## config.mk

```make
export PLATFORM = asap7
export DESIGN_NAME = haar_stage_sequencer_flat
export DESIGN_NICKNAME = d
export VERILOG_FILES = /design/src/rtl/haar_stage_sequencer_if.sv /design/src/rtl/haar_stage_sequencer.sv /design/src/flat_wrapper.sv
export SDC_FILE = /design/constraint.sdc
export NUM_CORES = 1
export LEC_CHECK = 0
export ABC_AREA = 1
export ABC_CLOCK_PERIOD_IN_PS = 474
export BUFFER_PORTS_ARGS = -buffer_cell BUFx2_ASAP7_75t_R
export CAP_MARGIN = 25
export CORE_MARGIN = 1
export CORE_UTILIZATION = 32
export CORNER = BC
export DETAILED_ROUTE_END_ITERATION = 16
export GPL_TIMING_DRIVEN = 0
export PLACE_DENSITY = 0.5
export SLEW_MARGIN = 10
export SYNTH_ARGS = -nofsm -noshare
export SYNTH_HDL_FRONTEND = slang
export SYNTH_SLANG_ARGS = --single-unit
export TNS_END_PERCENT = 20
```

## constraint.sdc

```tcl
# times in ps, capacitances in fF
create_clock -name clk -period 474 [get_ports clk]
set_input_delay 23.7 -clock clk [delete_from_list [all_inputs] [get_ports clk]]
set_output_delay 23.7 -clock clk [all_outputs]
set_load 1 [all_outputs]
```

## src/rtl/haar_stage_sequencer_if.sv

```systemverilog
// Sequencer <-> stage table / feature memory / classifier bundle; master = sequencer side.
// No backpressure: the sequencer assumes the table is combinational and memory data lags the read strobe by 1 cycle.
interface haar_stage_sequencer_if #(
   parameter int DATA_WIDTH = 8,
   parameter int ACC_WIDTH  = 16,
   parameter int ADDR_WIDTH = 12,
   parameter int NUM_STAGES = 22
);
   localparam int STAGE_WIDTH = $clog2(NUM_STAGES);

   logic                   i_start;
   logic                   o_busy;
   logic                   o_done;
   logic                   o_face;
   logic [STAGE_WIDTH-1:0] o_stage_reached;
   logic [STAGE_WIDTH-1:0] o_stage_idx;
   logic [ADDR_WIDTH-1:0]  i_stage_count;
   logic [ACC_WIDTH-1:0]   i_stage_threshold;
   logic                   o_feature_rd;
   logic [ADDR_WIDTH-1:0]  o_feature_addr;
   logic                   o_param_load;
   logic [DATA_WIDTH-1:0]  i_haarvalue;

   modport master (
      input  i_start, i_stage_count, i_stage_threshold, i_haarvalue,
      output o_busy, o_done, o_face, o_stage_reached, o_stage_idx,
             o_feature_rd, o_feature_addr, o_param_load
   );

   modport slave (
      output i_start, i_stage_count, i_stage_threshold, i_haarvalue,
      input  o_busy, o_done, o_face, o_stage_reached, o_stage_idx,
             o_feature_rd, o_feature_addr, o_param_load
   );
endinterface

```

## src/rtl/haar_stage_sequencer.sv

```systemverilog
// Haar cascade stage sequencer: walks stages, streams features, accumulates and early-rejects a window.
// Each stage costs N+4 cycles (N features); no backpressure, i_start only honoured in IDLE.
module haar_stage_sequencer #(
   parameter int DATA_WIDTH = 8,
   parameter int ACC_WIDTH  = 16,
   parameter int ADDR_WIDTH = 12,
   parameter int NUM_STAGES = 22
) (
   input logic                   clk,
   input logic                   reset,
   haar_stage_sequencer_if.master bus
);
   localparam int STAGE_WIDTH = $clog2(NUM_STAGES);
   localparam logic [STAGE_WIDTH-1:0] LAST_STAGE = STAGE_WIDTH'(NUM_STAGES - 1);

   typedef enum logic [2:0] {
      IDLE,
      LOAD_STAGE,
      FEATURE,
      DRAIN,
      COMPARE,
      DONE
   } state_t;

   state_t                 state, next_state;
   logic [STAGE_WIDTH-1:0] stage_idx;
   logic [STAGE_WIDTH-1:0] stage_reached;
   logic [ADDR_WIDTH-1:0]  feat_ptr;
   logic [ADDR_WIDTH-1:0]  remaining;
   logic [ACC_WIDTH-1:0]   threshold;
   logic [ACC_WIDTH-1:0]   acc;
   logic                   drain_cnt;
   logic                   param_load;
   logic                   acc_en;
   logic                   face;
   logic                   feature_rd;
   logic                   busy;
   logic                   done;
   logic                   pass;
   logic                   last_stage;
   logic [ACC_WIDTH-1:0]   haar_ext;

   assign haar_ext   = {{(ACC_WIDTH-DATA_WIDTH){bus.i_haarvalue[DATA_WIDTH-1]}}, bus.i_haarvalue};
   assign pass       = $signed(acc) >= $signed(threshold);
   assign last_stage = (stage_idx == LAST_STAGE);

   always_ff @(posedge clk) begin
      if (reset) state <= IDLE;
      else       state <= next_state;
   end

   always_comb begin
      next_state = state;
      feature_rd = 1'b0;
      busy       = 1'b1;
      done       = 1'b0;
      case (state)
         IDLE: begin
            busy = 1'b0;
            if (bus.i_start) next_state = LOAD_STAGE;
         end
         LOAD_STAGE: begin
            next_state = (bus.i_stage_count == '0) ? DRAIN : FEATURE;
         end
         FEATURE: begin
            feature_rd = 1'b1;
            if (remaining == ADDR_WIDTH'(1)) next_state = DRAIN;
         end
         DRAIN: begin
            if (drain_cnt) next_state = COMPARE;
         end
         COMPARE: begin
            next_state = (!pass || last_stage) ? DONE : LOAD_STAGE;
         end
         DONE: begin
            done       = 1'b1;
            next_state = IDLE;
         end
         default: next_state = IDLE;
      endcase
   end

   always_ff @(posedge clk) begin
      if (reset) begin
         stage_idx     <= '0;
         stage_reached <= '0;
         feat_ptr      <= '0;
         remaining     <= '0;
         threshold     <= '0;
         acc           <= '0;
         drain_cnt     <= 1'b0;
         param_load    <= 1'b0;
         acc_en        <= 1'b0;
         face          <= 1'b0;
      end else begin
         // Two-stage strobe pipeline matches memory read latency plus classifier latency.
         param_load <= feature_rd;
         acc_en     <= param_load;
         if (acc_en) acc <= acc + haar_ext;

         case (state)
            IDLE: begin
               if (bus.i_start) begin
                  stage_idx <= '0;
                  feat_ptr  <= '0;
                  acc       <= '0;
                  face      <= 1'b0;
               end
            end
            LOAD_STAGE: begin
               remaining <= bus.i_stage_count;
               threshold <= bus.i_stage_threshold;
               acc       <= '0;
               drain_cnt <= 1'b0;
            end
            FEATURE: begin
               feat_ptr  <= feat_ptr + 1'b1;
               remaining <= remaining - 1'b1;
            end
            DRAIN: begin
               drain_cnt <= 1'b1;
            end
            COMPARE: begin
               stage_reached <= stage_idx;
               if (!pass)          face      <= 1'b0;
               else if (last_stage) face     <= 1'b1;
               else                stage_idx <= stage_idx + 1'b1;
            end
            default: ;
         endcase
      end
   end

   assign bus.o_busy          = busy;
   assign bus.o_done          = done;
   assign bus.o_face          = face;
   assign bus.o_stage_reached = stage_reached;
   assign bus.o_stage_idx     = stage_idx;
   assign bus.o_feature_rd    = feature_rd;
   assign bus.o_feature_addr  = feat_ptr;
   assign bus.o_param_load    = param_load;
endmodule

```

## src/flat_wrapper.sv

```systemverilog
// flat-port wrapper written by rule: the top's interface ports become plain ports
module haar_stage_sequencer_flat 
#(
   parameter int DATA_WIDTH = 8,
   parameter int ACC_WIDTH  = 16,
   parameter int ADDR_WIDTH = 12,
   parameter int NUM_STAGES = 22
)
  (clk, reset, bus_i_start, bus_i_stage_count, bus_i_stage_threshold, bus_i_haarvalue, bus_o_busy, bus_o_done, bus_o_face, bus_o_stage_reached, bus_o_stage_idx, bus_o_feature_rd, bus_o_feature_addr, bus_o_param_load);
  haar_stage_sequencer_if #(.DATA_WIDTH(DATA_WIDTH), .ACC_WIDTH(ACC_WIDTH), .ADDR_WIDTH(ADDR_WIDTH), .NUM_STAGES(NUM_STAGES)) bus_i ();
  input logic clk;
  input logic reset;
  input wire logic [$bits(bus_i.i_start)-1:0] bus_i_start;
  input wire logic [$bits(bus_i.i_stage_count)-1:0] bus_i_stage_count;
  input wire logic [$bits(bus_i.i_stage_threshold)-1:0] bus_i_stage_threshold;
  input wire logic [$bits(bus_i.i_haarvalue)-1:0] bus_i_haarvalue;
  output wire logic [$bits(bus_i.o_busy)-1:0] bus_o_busy;
  output wire logic [$bits(bus_i.o_done)-1:0] bus_o_done;
  output wire logic [$bits(bus_i.o_face)-1:0] bus_o_face;
  output wire logic [$bits(bus_i.o_stage_reached)-1:0] bus_o_stage_reached;
  output wire logic [$bits(bus_i.o_stage_idx)-1:0] bus_o_stage_idx;
  output wire logic [$bits(bus_i.o_feature_rd)-1:0] bus_o_feature_rd;
  output wire logic [$bits(bus_i.o_feature_addr)-1:0] bus_o_feature_addr;
  output wire logic [$bits(bus_i.o_param_load)-1:0] bus_o_param_load;
  assign bus_i.i_start = bus_i_start;
  assign bus_i.i_stage_count = bus_i_stage_count;
  assign bus_i.i_stage_threshold = bus_i_stage_threshold;
  assign bus_i.i_haarvalue = bus_i_haarvalue;
  assign bus_o_busy = bus_i.o_busy;
  assign bus_o_done = bus_i.o_done;
  assign bus_o_face = bus_i.o_face;
  assign bus_o_stage_reached = bus_i.o_stage_reached;
  assign bus_o_stage_idx = bus_i.o_stage_idx;
  assign bus_o_feature_rd = bus_i.o_feature_rd;
  assign bus_o_feature_addr = bus_i.o_feature_addr;
  assign bus_o_param_load = bus_i.o_param_load;
  haar_stage_sequencer #(.DATA_WIDTH(DATA_WIDTH), .ACC_WIDTH(ACC_WIDTH), .ADDR_WIDTH(ADDR_WIDTH), .NUM_STAGES(NUM_STAGES)) u_core (.clk(clk), .reset(reset), .bus(bus_i));
endmodule
```

# Yosys cells after proc, flatten, opt, wreduce, memory -nomap -nowiden
# Cells that the tools add are included.
classes:
  mux: 24
  magnitude_cmp: 1
  add_sub_neg: 4
  reduce_logical: 12
  n_eq_ne: 13
op_table:
  columns: ["cell", "count"]
  rows:
  - ["$pmux 12 s2", 2]
  - ["$mux 16", 2]
  - ["$pmux 16 s2", 1]
  - ["$add 16x16->16", 1]
  - ["$ge 16x16->1", 1]
  - ["$mux 5", 3]
  - ["$pmux 3 s5", 1]
  - ["$add 12x1->12 const B", 1]
  - ["$eq 12x1->1 const B", 1]
  - ["$logic_not 12->1", 1]
  - ["$mux 12", 1]
  - ["$mux 3", 4]
  - ["$sub 12x1->12 const B", 1]
  - ["$pmux 5 s2", 1]
  - ["$reduce_bool 2->1", 4]
  - ["$mux 1", 7]
  - ["$eq 3x2->1 const B", 2]
  - ["$eq 3x3->1 const B", 2]
  - ["$ne 2x1->1 const B", 3]
  - ["$reduce_and 3->1", 2]
  - ["$add 5x1->5 const B", 1]
  - ["$eq 5x5->1 const B", 1]
  - ["$ne 2x2->1 const B", 2]
  - ["$pmux 1 s2", 2]
  - ["other kinds (7)", 7]
word_totals:
  input_bits: 39
  output_inout_bits: 27
  reg_bits: 73
  wordCells: 65

# Depth between registers and ports, before layout
# Gate-level depths: netlist of run 1.
logic_depth:
  word_depth: 5
  ltp_mapped: 11
  ltp_nobuf: 11

# Worst setup path before layout of run 1
# Ideal clock, no wire load.
synth_path:
  kind: "reg2reg"
  startpoint: "reg u_core.state[2]"
  endpoint: "reg u_core.feat_ptr[10] (netlist: u_core.bus.o_feature_addr[10])"
  t_arrival_ps: 201.5
  setup_time_ps: 15.3
  path_stages_with_launch: 9
  path_buffers: 0
  period_less_slack_ps: 216.7
  slack_ps: 257.3
  required_ps: 458.7
  cell_sequence: "DFFHQNx1 -> NAND2x2 -> AOI21x1 -> NAND3x2 -> NOR3x2 -> NAND3x2 -> NOR3x1 -> AO21x1 -> NOR2x1"
synth_between:
  elab_chain_cells: 3
  word_cells_on_any_way: 6
  classes_between: "eq/ne: 2; mux: 1; reduce/logical: 3"
synth_rtl:
  columns: ["element", "line", "source"]
  rows:
  - ["start: declaration", "haar_stage_sequencer.sv:25", "state_t state, next_state;"]
  - ["start signal: assignment", "haar_stage_sequencer.sv:49", "else state <= next_state;"]
  - ["$eq 3x2->1 or $logic_not 3->1 (tied branches)", "haar_stage_sequencer.sv:101", "case (state)"]
  - ["$reduce_bool 2->1 (no line) or $ne 2x2->1 (tied branches)", null, null]
  - ["$reduce_and 2->1 (no line)", null, null]
  - ["end signal: assignment", "haar_stage_sequencer.sv:117", "feat_ptr <= feat_ptr + 1'b1;"]
  - ["end: declaration", "haar_stage_sequencer.sv:28", "logic [ADDR_WIDTH-1:0] feat_ptr;"]
# Several ways; a longest one is shown, not always the timed one.
# A chain may end at the register's enable or synchronous reset.

# Worst setup path in the final report of run 1
layout_path:
  startpoint: "reg u_core.state[2]"
  endpoint: "out bus_o_feature_rd"
layout_between:
  elab_chain_cells: 2
layout_rtl:
  columns: ["element", "line", "source"]
  rows:
  - ["$eq 3x2->1", "haar_stage_sequencer.sv:57", "case (state)"]
  - ["$mux 1", "haar_stage_sequencer.sv:57", null]
  - ["end: declaration", "flat_wrapper.sv:22", "output wire logic [$bits(bus_i.o_feature_rd)-1:0] bus_o_feature_rd;"]
# No other way between the ends.

==> results of run 1 <==
## metrics by stage
step	cell area (sq um)	worst slack, ps	utilization (%)
6_report	83.6	235	37.6
4_1_cts	83.3	233	37.5
3_5_place_dp	80.0	240	36.0
2_1_floorplan	72.1	257	-
3_3_place_gp	80.0	242	36.0
5_1_grt	83.6	226	37.6
## final cells by class
type,instances,area [sq um]
buffer,22,1.90
clock inverter,2,0.175
timing repair buffer,86,6.27
clock buffer,14,1.85
tap,110,3.21
inverter,94,4.26
multi-input combinational,414,44.6
sequential,73,21.3
fill,1121,139
## worst min-delay path, cell delays in order
cell    delay (ps)
BUFx2           11
AO22x1          15
OA21x2          16
## worst min path at each step
stage                                 to  slack (ps)
global placement           u_core.acc_en          37
floorplan           u_core.threshold[12]          29
CTS                 u_core.threshold[12]        0.02
finish               u_core.remaining[5]           4
detailed placement         u_core.acc_en          37
global route         u_core.remaining[5]           2
## kinds of logic after synthesis
kind of cell,Yosys count
xor gates and xnor gates,41
AOI/OAI and AO/OA,179
and+or+nand+nor,191
adders and majority gates,3
buffers and inverters,116
DFF,73
## where the power goes
| part | switching [mW] | internal (mW) |
|---|---|---|
| logic | 0.316 | 0.287 |
| clock network | 0.0911 | 0.101 |
| registers | 0.0552 | 0.326 |
| total | 0.463 | 0.714 |
## registers in the layout, summed over array words and instances, names as in the netlist
name	count
u_core.acc	16
u_core.threshold	16
u_core.bus.o_face	1
u_core.bus.o_stage_idx	5
u_core.state	3
u_core.bus.o_feature_addr	12
u_core.remaining	12
u_core.bus.o_stage_reached	5
u_core.acc_en	1
u_core.bus.o_param_load	1
u_core.drain_cnt	1
## layer usage
layer | track usage, % | vias up | share of wire (%)
M1 | - | 2143 | -
M2 | 14.2 | 2785 | 41
M3 | 13.5 | 198 | 49
M4 | 1.51 | 58 | 5.2
M5 | 2.28 | 0 | 4.0
M6 | 0 | 0 | 0
M7 | 0 | - | 0
## synth_stat cells (all sizes together), types with 23 or more instances
master  count  area share, %
OA21       50            7.1
AO21       34            4.1
INV        94            5.9
NOR2       56            6.9
AND3       26            3.2
OAI21      27            4.4
DFFHQN     73             30
AND2       23            2.8
AOI21      37            6.0
NAND2      67            8.2
XOR2       27            6.1
==> flow_metrics.tcl, run 1 <==
set metrics [dict create \
    outcome "finished, final reports clean" \
    worst_pin_slew_ps 60.8 \
    max_clock_freq_mhz 4190 \
    ys_async_sr_fraction_pct 0 \
    final_cell_mix "BUFx2 (102), INVx1 (86), DFFHQNx1 (73)" \
    design.die.area_sq_um 289 \
    p_leak_nw 55.0 \
    drive_gt1_share_pct 39.1 \
    crit_path_top_delay_cell "DFFHQNx1" \
    ys.flop_type "DFFHQNx1" \
    cp_cell_sequence "NAND2x2, NOR2x1, BUFx2, BUFx2" \
    drtIter0Drc 127 \
    cts_buffer_depth 2 \
    crit_buf_inv 2 \
    cts_tree "done" \
    layoutNonFillerInstCount 815 \
    synth_adder_area_share_pct 0.648 \
    placed_cells 778 \
    hp-class "in -> reg" \
    synth_warnings 1 \
    ys_seq_area_share_pct 29.5 \
    cp.depth 4 \
    diodes 0 \
    die_height_microns 17.0 \
    whs_path_depth 3 \
    grt_setup_unrepaired "no" \
    viasPerCell 6.36 \
    clkSlewWorstSetupHoldPaths_ps 18 \
    cts_setup_buffers 0 \
    wirelength_mm 1.49 \
    yosys.area_share.xor_xnor_pct 9.21 \
    slew_viol_final 0 \
    grt_max_degree 13 \
    power_density_nw_per_um2 14100 \
    max_cap_viol_count 0 \
    path_common_cell "BUFx2" \
    whs_ps 4.37 \
    cts-root-buf "BUFx4" \
    netlist_area_sq_um 72.1 \
    firstDrtPassIters 3 \
    crit_end "bus_o_feature_rd" \
    clock_latency_ps 48 \
    peakVddDrop_uv 3600 \
    critPathArrivalTime_ps 215 \
    regToRegEndpoint "u_core.bus.o_stage_idx[4]" \
    critPathKind "reg -> out" \
    grt_pass1_vias 5001 \
    critPathMaxFanout 10 \
    r2r_slack_ps 246 \
    ys_ff_latch 73 \
    clock_sinks 73 \
    r2r-start "u_core.acc[14]" \
    grt_pass1_wl_mm 2.38 \
    routedLengthm2_microns 619 \
    ant_nets 0 \
    die_width_microns 17.0 \
    syn-num-nets 643 \
    gr-usage-all-layers_pct 6.48 \
    synth_compound_area_share_pct 27.2 \
    r2r_cells 11 \
    cts-htree-levels 3 \
    synth_comb_area_leader "compound AO/OA/AOI/OAI gates" \
    post-route-min-period_ps 239 \
    finalSetupViolCount 0 \
    finalPower_mw 1.18 \
    route.m3.wl_microns 738 \
    postSynthCellCount 603 \
    cp-end-kind "output pin" \
    start_kind "register" \
    cpPeakStageDelay_ps 59 \
    rows 55 \
    crit_path_start "u_core.state[2]" \
    grt_remaining_overflow 0 \
    synth.avg_cell_area_sq_um 0.119 \
    numPortBuffers 65 \
    cts_made_buffers 9 \
    syn2layout_area_growth_pct 16.0 \
    clock_skew_ps 3.10 \
    ctsResizeCount 0 \
    io_pins 66 \
    gp_congestion 0.566 \
    final_common_cell "BUFx2" \
    floorplan.initialDensity_pct 32.4 \
    finalHoldViolCount 0 \
    crit_required_ps 450 \
    vias 5184 \
    final_nets 740 \
    yosys.area_share.simple_pct 24.9 \
    synth_cell_types 37 \
    routedWlPerCell_microns 1.83 \
    hold_start "bus_i_stage_count[5]" \
    dp_hpwl_mm 1.17 \
    relSlewSlack_pct 81.0 \
    setup_tns_ps 0 \
    drc 0 \
    core_sq_um 222 \
    worst_path_dominant_cell_family "flip-flops" \
    finalCritPeriodShare_pct 50.4 \
    holdBufCountCts 18 \
    wl_m4_microns 77 \
]
Power figures use the tool's default switching activity.
==> run 2, diff against run 1 <==
ABC_CLOCK_PERIOD_IN_PS = 250   (was 474)
clock period = 250 ps   (was 474 ps; I/O delays follow)
==> run 2 against run 1 <==
Sequential power up 90%. Via count up 1.9%. Routed wire length up 0.87%. Cell count up 3.4%. Combinational power up 92%. Clock-buffer cell count unchanged. Largest power group unchanged. Die area unchanged. Critical path type unchanged. Clock power up 89%. Critical path depth unchanged. Highest routed layer unchanged. Sequential cell count unchanged. Global-route usage up 0.090 points.
==> flow_metrics.tcl, run 2 (synthesis results as in run 1) <==
set metrics [dict create \
    grt_remaining_overflow 0 \
    finalSetupViolCount 0 \
    gr-usage-all-layers_pct 6.57 \
    design.die.area_sq_um 289 \
    syn2layout_area_growth_pct 18.8 \
    firstDrtPassIters 3 \
    peakVddDrop_uv 6850 \
    critPathMaxFanout 10 \
    grt_max_degree 13 \
    max_clock_freq_mhz 4380 \
    whs_ps 2.32 \
    grt_pass1_vias 5170 \
    swShare_pct 39.3 \
    cts_buffer_depth 2 \
    p_int_mw 1.36 \
    drc 0 \
    cts_setup_buffers 0 \
    p_seq_share_pct 32.2 \
    crit_required_ps 238 \
    final_cell_mix "BUFx2 (130), INVx1 (86), DFFHQNx1 (73)" \
    cts-root-buf "BUFx4" \
    ant_nets 0 \
    core_sq_um 222 \
    viasPerCell 6.27 \
    vias 5283 \
    grt_pass1_wl_mm 2.42 \
    cts_tree "done" \
    grt_setup_unrepaired "no" \
    dp_hpwl_mm 1.17 \
    setup_tns_ps 0 \
    slew_viol_final 0 \
    routedWlPerCell_microns 1.79 \
    max_cap_viol_count 0 \
    clock_skew_ps 2.87 \
    clockPowerShare_pct 16.2 \
    final_design_area_no_fill_sq_um 85.6 \
    drtIter0Drc 116 \
    switching_power_mw 0.882 \
    io_pins 66 \
    rows 55 \
    die_width_microns 17.0 \
    ctsResizeCount 0 \
    pwr-share-comb_pct 51.6 \
    clkSlewWorstSetupHoldPaths_ps 19 \
    biggestRegsByFlops "u_core.acc: 16 flops, u_core.threshold: 16 flops" \
    finalPower_mw 2.24 \
    final_common_cell "BUFx2" \
    start_kind "register" \
    final_util_pct 38.5 \
    post-route-min-period_ps 228 \
    drive_gt1_share_pct 41.5 \
    gp_congestion 0.566 \
    finalHoldViolCount 0 \
    critPathKind "reg -> out" \
    die_height_microns 17.0 \
    hp-class "in -> reg" \
    clock_latency_ps 48 \
    p_leak_nw 56.3 \
    diodes 0 \
    outcome "finished, final reports clean" \
    wirelength_mm 1.51 \
    cts_made_buffers 9 \
    relSlewSlack_pct 81.4 \
    floorplan.initialDensity_pct 32.4 \
    power_density_nw_per_um2 26200 \
    final_nets 768 \
    finalCritPeriodShare_pct 91.3 \
    placed_area_sq_um 80.0 \
    n_fill_cell 1137 \
    clock_sinks 73 \
    critPathArrivalTime_ps 216 \
    cts-htree-levels 3 \
    numPortBuffers 65 \
    worst_pin_slew_ps 59.6 \
    cp-end-kind "output pin" \
]
-- run 2: cell types whose count changed in the layout (fill, tap and decap cells not counted) --
cell and delta:
BUFx2 +28
-- run 2: final timing paths --
check | to | depth (start not counted) | from | slack (ps)
worst max-delay path | bus_o_feature_rd | 4 | u_core.state[2] | 22
worst min-delay path | u_core.threshold[4] | 4 | bus_i_stage_threshold[4] | 2
worst max register to register | u_core.remaining[11] | 7 | u_core.state[2] | 22
worst min register to register | u_core.acc_en | 1 | u_core.bus.o_param_load | 35
-- run 2: what timing repair did --
action / CTS / global route
hold buffers: 46 / 3
endpoints found under the setup margin: 0 / 0
endpoints found under the hold margin: 34 / 3
-- run 2: power groups by stage --
stage | Clock (mW) | Sequential (mW) | Combinational, mW
final | 0.363 | 0.723 | 1.16
after global routing | 0.382 | 0.730 | 1.22
after CTS | 0.369 | 0.724 | 1.16
after detailed placement | 0 | 0.742 | 1.14
after global placement | 0 | 0.742 | 1.14
after floorplan | 0 | 0.731 | 1.01
-- run 2: critical path: stages (launching register included) --
cell	delay, ps
DFFHQNx1	59
NAND2x2	23
NOR2x1	29
BUFx2	34
BUFx2	20
-- run 2: metrics by stage --
step	setup WS [ps]	cells
2_1_floorplan	33.3	603
3_3_place_gp	17.9	778
3_5_place_dp	16.0	778
4_1_cts	20.0	840
5_1_grt	7.50	843
6_report	21.8	843
-- run 2: final cells by class --
cell class | instances | area, sq um | area share, %
Buffer | 22 | 1.90 | 2.21
Clock buffer | 14 | 1.85 | 2.16
Clock inverter | 2 | 0.175 | 0.204
Inverter | 94 | 4.26 | 4.97
Multi-Input combinational cell | 414 | 44.6 | 52.1
Sequential cell | 73 | 21.3 | 24.9
Tap cell | 110 | 3.21 | 3.75
Timing Repair Buffer | 114 | 8.31 | 9.71
-- run 2: layer usage --
layer	vias to the layer above	wire [microns]	share of wire (%)	global-route usage, %
M1	2198	-	-	-
M2	2840	629	42	14.3
M3	189	745	49	13.7
M4	56	71	4.7	1.48
M5	0	60	4.0	2.38
M6	0	0	0	0
M7	-	0	0	0
==> run 3, diff against run 2 <==
RECOVER_POWER = 25   (was default)
==> run 3 against run 2 <==
Core utilization about the same. Routed wire length unchanged. Via count unchanged. Non-clock buffer count is the same. Global-route usage unchanged. Setup slack unchanged. First-iteration DRC count unchanged. Clock skew is essentially flat. Register-to-register slack hardly changed. Die area is the same. Cell count did not move. Critical path type unchanged. Critical endpoint unchanged. Largest cell class unchanged. Highest routed layer unchanged.
==> flow_metrics.tcl, run 3 (synthesis results as in run 1) <==
set metrics [dict create \
    final_design_area_no_fill_sq_um 85.5 \
    grtUsagem3_pct 13.7 \
    drive_gt1_share_pct 40.9 \
    cts_tree "done" \
    clock_sinks 73 \
    final_nets 768 \
    cp-end-kind "output pin" \
    diodes 0 \
    drc 0 \
    clkSlewWorstSetupHoldPaths_ps 19 \
    crit_required_ps 238 \
    peakVddDrop_uv 6850 \
    grt_remaining_overflow 0 \
    post-route-min-period_ps 228 \
    power_density_nw_per_um2 26200 \
    critPathMaxFanout 10 \
    hp-class "in -> reg" \
    grt-busiest-layer "M2" \
    pwr-share-comb_pct 51.6 \
    floorplan.initialDensity_pct 32.4 \
    cts_buffer_depth 2 \
    slew_viol_final 0 \
    max_clock_freq_mhz 4380 \
    cts-htree-levels 3 \
    final_util_pct 38.5 \
    final_cell_mix "BUFx2 (130), INVx1 (90), DFFHQNx1 (73)" \
    max_cap_viol_count 0 \
    grt_pass1_wl_mm 2.42 \
    critPathArrivalTime_ps 216 \
    worst_slack_ps 21.8 \
    syn2layout_area_growth_pct 18.7 \
    placed_area_sq_um 80.0 \
    relSlewSlack_pct 81.4 \
    grt_pass1_vias 5170 \
    n_fill_cell 1139 \
    setup_tns_ps 0 \
    cts_setup_buffers 0 \
    whs_ps 2.32 \
    m2_usage_pct 14.3 \
    biggestRegsByFlops "u_core.acc: 16 flops, u_core.threshold: 16 flops" \
    grt_setup_unrepaired "no" \
    swShare_pct 39.3 \
    dp_hpwl_mm 1.17 \
    p_leak_nw 56.2 \
    core_sq_um 222 \
    worst_pin_slew_ps 59.6 \
    finalCritPeriodShare_pct 91.3 \
    cts-root-buf "BUFx4" \
    gr-usage-all-layers_pct 6.57 \
    die_width_microns 17.0 \
    ant_nets 0 \
    p_seq_share_pct 32.2 \
    gp_congestion 0.566 \
    rows 55 \
    viasPerCell 6.27 \
    finalHoldViolCount 0 \
    firstDrtPassIters 3 \
    layoutNonFillerInstCount 843 \
    design.die.area_sq_um 289 \
    clockPowerShare_pct 16.2 \
    final_common_cell "BUFx2" \
    grt_max_degree 13 \
    die_height_microns 17.0 \
    critPathKind "reg -> out" \
    drtIter0Drc 116 \
    outcome "finished, final reports clean" \
    finalSetupViolCount 0 \
    numPortBuffers 65 \
    start_kind "register" \
    vias 5283 \
    m4_usage_pct 1.48 \
    p_int_mw 1.36 \
    io_pins 66 \
    switching_power_mw 0.882 \
    clock_skew_ps 2.87 \
    pre_cts_ws_ps 16.0 \
    finalPower_mw 2.24 \
    routedWlPerCell_microns 1.79 \
    cts_made_buffers 9 \
    clock_latency_ps 48 \
    wirelength_mm 1.51 \
    placed_cells 778 \
]
[run 3: cell count changes in the layout (fill, tap and decap cells not counted)]
cell / change
INVx1: +4
INVx2: -4
[run 3: area by class of cell]
| class | instances | area, sq um | share of cell area [%] |
|---|---|---|---|
| inverters | 94 | 4.20 | 4.91 |
| repair buffers | 114 | 8.31 | 9.72 |
| multi-input cells | 414 | 44.6 | 52.2 |
| clock buffers | 14 | 1.85 | 2.16 |
| plain buffers | 22 | 1.90 | 2.22 |
| well taps | 110 | 3.21 | 3.75 |
| flip-flops and latches | 73 | 21.3 | 24.9 |
| clock inverters | 2 | 0.175 | 0.205 |
[run 3: layer usage]
| metal | wire length (microns) | up-vias | share of wire [%] |
|---|---|---|---|
| M1 | - | 2198 | - |
| M2 | 629 | 2840 | 42 |
| M3 | 745 | 189 | 49 |
| M4 | 71 | 56 | 4.7 |
| M5 | 60 | 0 | 4.0 |
| M6 | 0 | 0 | 0 |
| M7 | 0 | - | 0 |
[run 3: worst paths after layout]
| check | start | end | slack, ps | cells past startpoint |
|---|---|---|---|---|
| max | u_core.state[2] | bus_o_feature_rd | 22 | 4 |
| min | bus_i_stage_threshold[4] | u_core.threshold[4] | 2 | 4 |
| max reg2reg | u_core.state[2] | u_core.remaining[11] | 22 | 7 |
| min reg2reg | u_core.bus.o_param_load | u_core.acc_en | 35 | 1 |
[run 3: what timing repair did]
action | CTS | global route
hold endpoints to repair | 34 | 3
hold buffers | 46 | 3
endpoints found under the setup margin | 0 | 0
gates resized for setup | 0 | 0
[run 3: worst max-delay path: stages, from the launching register on]
cell and delay [ps]:
DFFHQNx1 59, NAND2x2 23, NOR2x1 29, BUFx2 34
BUFx2 20
[run 3: power groups by stage]
| stage | registers (mW) | logic, mW | clock network (mW) |
|---|---|---|---|
| final | 0.723 | 1.16 | 0.363 |
| after global routing | 0.730 | 1.22 | 0.382 |
| after CTS | 0.724 | 1.16 | 0.369 |
| after detailed placement | 0.742 | 1.14 | 0 |
| after global placement | 0.742 | 1.14 | 0 |
| after floorplan | 0.731 | 1.01 | 0 |
